## src/rtl/seq_div_pkg.sv

```systemverilog
// Shared types and constants for the seq_div restoring divider.
package seq_div_pkg;

  typedef enum logic [1:0] {
    IDLE = 2'd0,
    RUN  = 2'd1,
    DONE = 2'd2
  } state_t;

  // Quotient reported for a zero divisor: all ones at the given width.
  function automatic logic [31:0] dbz_quotient(input int width);
    if (width >= 32) begin
      return 32'hFFFF_FFFF;
    end
    return (32'd1 << width) - 32'd1;
  endfunction

endpackage

```

## src/rtl/seq_div_step.sv

```systemverilog
// One restoring-division step: shift in the next dividend bit, trial-subtract
// the divisor, keep the difference or restore.
module seq_div_step #(
  parameter int WIDTH = 8
) (
  input  logic [WIDTH-1:0] rem_in,
  input  logic             dividend_bit,
  input  logic [WIDTH-1:0] divisor,
  output logic [WIDTH-1:0] rem_out,
  output logic             q_bit
);

  logic [WIDTH:0]   shifted;
  logic [WIDTH-1:0] diff;
  logic             borrow;

  // A set top bit of the shifted remainder means it already exceeds any
  // divisor, and the low bits of the wrapped subtraction are then exact.
  always_comb begin
    shifted        = {rem_in, dividend_bit};
    {borrow, diff} = {1'b0, shifted[WIDTH-1:0]} - {1'b0, divisor};
    q_bit          = shifted[WIDTH] | ~borrow;
    rem_out        = q_bit ? diff : shifted[WIDTH-1:0];
  end

endmodule

```

## src/rtl/seq_div.sv

```systemverilog
// Sequential unsigned restoring divider, one quotient bit per clock.
// Optional abort input is enabled by defining SEQ_DIV_ABORT_EN.
module seq_div
  import seq_div_pkg::*;
#(
  parameter int WIDTH = 8
) (
  input  logic             clk,
  input  logic             rst_n,
  input  logic             start,
  input  logic [WIDTH-1:0] dividend,
  input  logic [WIDTH-1:0] divisor,
`ifdef SEQ_DIV_ABORT_EN
  input  logic             abort,
`endif
  output logic             busy,
  output logic             done,
  output logic [WIDTH-1:0] quotient,
  output logic [WIDTH-1:0] remainder,
  output logic             div_by_zero
);

  localparam int CNT_W = $clog2(WIDTH + 1);

  state_t           state, state_next;
  logic [CNT_W-1:0] count;
  logic [WIDTH-1:0] rem_r;
  logic [WIDTH-1:0] quo_r;
  logic [WIDTH-1:0] div_r;
  logic [WIDTH-1:0] rem_next;
  logic             q_bit;
  logic             load, step, finish;
  logic             last_step;

  seq_div_step #(.WIDTH(WIDTH)) u_step (
    .rem_in       (rem_r),
    .dividend_bit (quo_r[WIDTH-1]),
    .divisor      (div_r),
    .rem_out      (rem_next),
    .q_bit        (q_bit)
  );

  assign last_step = (count == CNT_W'(WIDTH - 1));
  assign busy      = (state != IDLE);

  always_ff @(posedge clk or negedge rst_n) begin
    if (!rst_n) begin
      state <= IDLE;
    end else begin
      state <= state_next;
    end
  end

  always_comb begin
    state_next = state;
    load       = 1'b0;
    step       = 1'b0;
    finish     = 1'b0;
    case (state)
      IDLE: begin
        if (start) begin
          load       = 1'b1;
          state_next = RUN;
        end
      end
      RUN: begin
`ifdef SEQ_DIV_ABORT_EN
        if (abort) begin
          state_next = IDLE;
        end else
`endif
        begin
          step = 1'b1;
          if (last_step) begin
            state_next = DONE;
          end
        end
      end
      DONE: begin
        finish     = 1'b1;
        state_next = IDLE;
      end
      default: state_next = IDLE;
    endcase
  end

  // quo_r starts as the dividend and shifts quotient bits in from the right.
  always_ff @(posedge clk or negedge rst_n) begin
    if (!rst_n) begin
      count       <= '0;
      rem_r       <= '0;
      quo_r       <= '0;
      div_r       <= '0;
      done        <= 1'b0;
      quotient    <= '0;
      remainder   <= '0;
      div_by_zero <= 1'b0;
    end else begin
      done <= finish;
      if (load) begin
        count <= '0;
        rem_r <= '0;
        quo_r <= dividend;
        div_r <= divisor;
      end else if (step) begin
        count <= count + CNT_W'(1);
        rem_r <= rem_next;
        quo_r <= {quo_r[WIDTH-2:0], q_bit};
      end
      if (finish) begin
        quotient    <= (div_r == '0) ? WIDTH'(dbz_quotient(WIDTH)) : quo_r;
        remainder   <= rem_r;
        div_by_zero <= (div_r == '0);
      end
    end
  end

endmodule

```

## config.mk

```make
export PLATFORM = ihp-sg13g2
export DESIGN_NAME = seq_div
export DESIGN_NICKNAME = d
export VERILOG_FILES = /design/src/rtl/seq_div_pkg.sv /design/src/rtl/seq_div_step.sv /design/src/rtl/seq_div.sv
export SDC_FILE = /design/constraint.sdc
export NUM_CORES = 1
export LEC_CHECK = 0
export BUFFER_PORTS_ARGS = -buffer_cell sg13g2_buf_2
export CAP_MARGIN = 0
export CORE_AREA = 25 25 120 123
export CTS_CLUSTER_DIAMETER = 30
export DETAILED_ROUTE_END_ITERATION = 8
export DIE_AREA = 0 0 145 148
export PLACE_DENSITY = 0.77
export SETUP_SLACK_MARGIN = 0.05
export SYNTH_ARGS = -nofsm -noshare
export SYNTH_HDL_FRONTEND = slang
export SYNTH_SLANG_ARGS = --single-unit
export TNS_END_PERCENT = 100
```

## constraint.sdc

```tcl
create_clock -name clk -period 1.5 [get_ports clk]
set_clock_uncertainty 0.1 [all_clocks]
set_input_delay 0.3 -clock clk [delete_from_list [all_inputs] [get_ports clk]]
set_output_delay 0.3 -clock clk [all_outputs]
set_load 0.05 [all_outputs]
```

==> metrics.md <==
| Metric | Value |
|---|---|
| Die H | 148 um |
| Ys flop type | dfrbpq_1 |
| 1st-pass router iterations | 4 |
| DRT Wirelength | 8900 um |
| Critical Path Slowest Stage Cell | dfrbpq_2 |
| Power per cell area | 1100 nW/um^2 |
| Post-Place Cells | 352 |
| Die Area | 21500 sq um |
| Max-slew violations | 0 |
| RSZ-0062 raised after global routing | true |
| GRT Total Usage | 0.0587 |
| Hpwl dp | 7000 um |
| Worst hold endpoint | div_r[2] |
| Dominant cells by area after synthesis | dfrbpq_1 (51%), o21ai_1 (8.5%), nand2_1 (4.9%) |
| Final worst path period share | 1.03 |
| GP Congestion | 0.477 |
| Worst Path Arrival | 1560 ps |
| Leakage | 245 nW |
| Gate count after technology mapping | 281 |
| CTS tree | done |
| Fin util | 0.610 |
| Reg-to-reg startpoint | quo_r[7] |
| Hold path depth | 3 |
| Most Crowded Layer GR | Metal2 |
| Failing checks | setup timing |
| Row Count | 25 |
| Share of the synthesized area in the top cell type | 0.514 |
| Worst hold path class | primary input to flop |
| N_diodes | 0 |
| Routed len/inst | 23.9 um |
| Synth cell count leaders | dfrbpq_1 (48), o21ai_1 (43), nand2_1 (31) |
| WHS | 125 ps |
| Setup ws final | -47.6 ps |
| Final setup vio count | 4 |
| Crit start category | flop |
| Placed Instance Area | 5180 sq um |
| Io pins | 38 |
| Nets@finish | 387 |
| WS Path Type | flop to flop |
| Post-synthesis mux area share | 0.0357 |
| Status | finished with violations |
| Fmax | 646 MHz |
| Tap cells | 0 |
| Worst-Margin Slew | 288 ps |
| Fin cells | 373 |
| Pins over their fanout limit | 0 |
| Most frequent cell after synthesis | dfrbpq_1 |
| Switching Fraction | 0.353 |
| Core Area | 8940 sq um |
| Yosys Warn Count | 1 |
| Max FO, Critical Path | 8 |
| Cells on worst reg2reg path | 10 |
| Hold Startpoint | divisor[2] |
| Post-synthesis xor/xnor area fraction | 0.0222 |
| DR vias | 2265 |
| Number of max-cap violations | 0 |
| IO Port Bufs | 37 |
| Mapped Area | 4580 sq um |
| Max VDD drop | 0.0151 V |
| Logic pwr share | 0.444 |
| Die X | 145 um |
| Metal2 Usage GRT | 0.161 |
| Top cell type by total area after synthesis | dfrbpq_1 |
| FF-to-FF setup slack | -50 ps |
| Final ANT Viol Nets | 0 |
| CP bufs+invs | 3 |
| Reg clk slew, reported paths | 50 ps |
| Metal3 Usage GRT | 0.0834 |
| Pint | 3.87 mW |
| Simple logic cell fraction of the synthesized area | 0.231 |
| Cell area after layout | 5450 sq um |
| Vias in the first global route | 2272 |
| Reg-to-reg critical path endpoint | rem_r[5] |
| Crit path capture type | flop |
| Complex-gate fraction of the synthesized area | 0.155 |
| Syn_area_per_cell | 16.3 sq um |
| Clock power share | 0.093 |
| Switch Pwr | 2.12 mW |
| Crit path max-delay family | simple AND/OR/NAND/NOR gates |
| GRT overflow | 0 |
| Relative slew slack | 0.885 |
| Clk buf depth | 2 |
| Post-synth net total | 300 |
| CP Cell Sequence | nand2b_2, buf_8, a221oi_1, or2_1, nand3_1, a221oi_1, buf_2, buf_1, nor4_1, nand3b_1 |
| GRT Metal4 Usage | 0.000430 |
| Main combinational cell family by area after synthesis | simple AND/OR/NAND/NOR gates |
| Sequential share of the synthesized area | 0.514 |
| DR vias/cell | 6.07 |
| Crit-path most repeated cell | a221oi_1 |
| Final Hold Violating Endpoints | 0 |
| H-tree depth | 3 |
| Initial drt markers | 202 |
| Minimum clock period | 1550 ps |
| CP Data Required Time | 1510 ps |
| Yosys cell types | 30 |
| Flop pwr share | 0.462 |
| Crit path largest cell delay | 190 ps |
| Remaining DRCs | 0 |
| Root Driver | buf_4 |
| Layout cell share with drive strength beyond 1 | 0.169 |
| Synthesis-to-finish area growth | 19.1% |
| First-pass GRT wire length | 14400 um |
| Starting Density | 0.512 |
| Antenna violations before repair | 0 |
| Clock Latency Late Sink | 230 ps |
| Flops & latches, synth | 48 |
| Clock sinks | 48 |
| Total CTS buffers | 9 |
| Pin count of the biggest net entering global routing | 9 |
==> per-stage QoR <==
step	setup slack, ps	TNS [ps]	power (mW)
detailed placement	-27.4	-86.3	5.30
global placement	17.6	0	5.23
finish	-47.6	-136	5.99
global route	-157	-965	6.37
CTS	-18.7	-67.4	5.95
floorplan	19.2	0	4.53
==> cell type report <==
type / instances / area, sq um
sequential: 48 / 2350
multi-input combinational: 203 / 2060
timing repair buffer: 88 / 755
inverter: 18 / 98.0
fill: 481 / 3490
clock buffer: 16 / 181
==> worst min-delay path, cell delays in order <==
cell and delay [ps]:
buf_2 60, nand2_1 30, o21ai_1 40
==> logic make-up after synthesis <==
kind of cell / after synthesis
xor+xnor: 7
compound gates: 70
simple gates: 117
buf+inv: 30
flops: 48
mux: 9
==> placed cells by master (no fill, tap or decap), drive strengths merged, types with 5 or more instances in the layout <==
master | synthesis | final
dfrbpq | 48 | 48
a21o | 6 | 6
nor4 | 7 | 7
nor2b | 7 | 7
and2 | 6 | 6
inv | 18 | 18
mux2 | 9 | 9
nor3 | 7 | 7
buf | 12 | 104
nand2b | 10 | 10
nand2 | 31 | 31
a22oi | 12 | 12
a21oi | 5 | 5
nor2 | 16 | 16
nand3 | 15 | 15
o21ai | 43 | 43
==> worst max-delay path by stage <==
stage	start	endpoint	slack [ps]	cells after the start
floorplan	quo_r[7]	rem_r[0]	20	8
global placement	quo_r[7]	rem_r[6]	20	9
detailed placement	quo_r[7]	rem_r[5]	-30	10
CTS	rem_r[0]	rem_r[0]	-20	9
global route	quo_r[7]	rem_r[0]	-160	9
finish	quo_r[7]	rem_r[5]	-50	10
==> power by group through the flow <==
stage                     Clock, mW  Combinational [mW]  Sequential [mW]
final                         0.558                2.66             2.77
after global routing          0.621                2.93             2.82
after CTS                     0.573                2.61             2.77
after detailed placement          0                2.52             2.79
after global placement            0                2.46             2.77
after floorplan                   0                1.53             3.00
==> metal layers <==
metal | wire [um] | vias to the layer above
Metal4 | 290 | 0
Metal5 | 0 | -
Metal3 | 3680 | 57
Metal1 | - | 1209
Metal2 | 4930 | 999
==> sequential cells by signal (all words and copies together), names as in the netlist <==
| signal | cells |
|---|---|
| count | 4 |
| div_by_zero | 1 |
| div_r | 8 |
| done | 1 |
| quo_r | 8 |
| quotient | 8 |
| rem_r | 8 |
| remainder | 8 |
| state | 2 |
==> timing repair <==
action / 4_1_cts / 5_1_grt
setup endpoints to repair: 9 / 9
setup buffers: 2 / 3
pin swaps: 8 / 11
hold endpoints to repair: 0 / 0
hold buffers: 0 / 0
gates resized for setup: 6 / 1
Note: power is estimated with default switching activity, not from simulation.
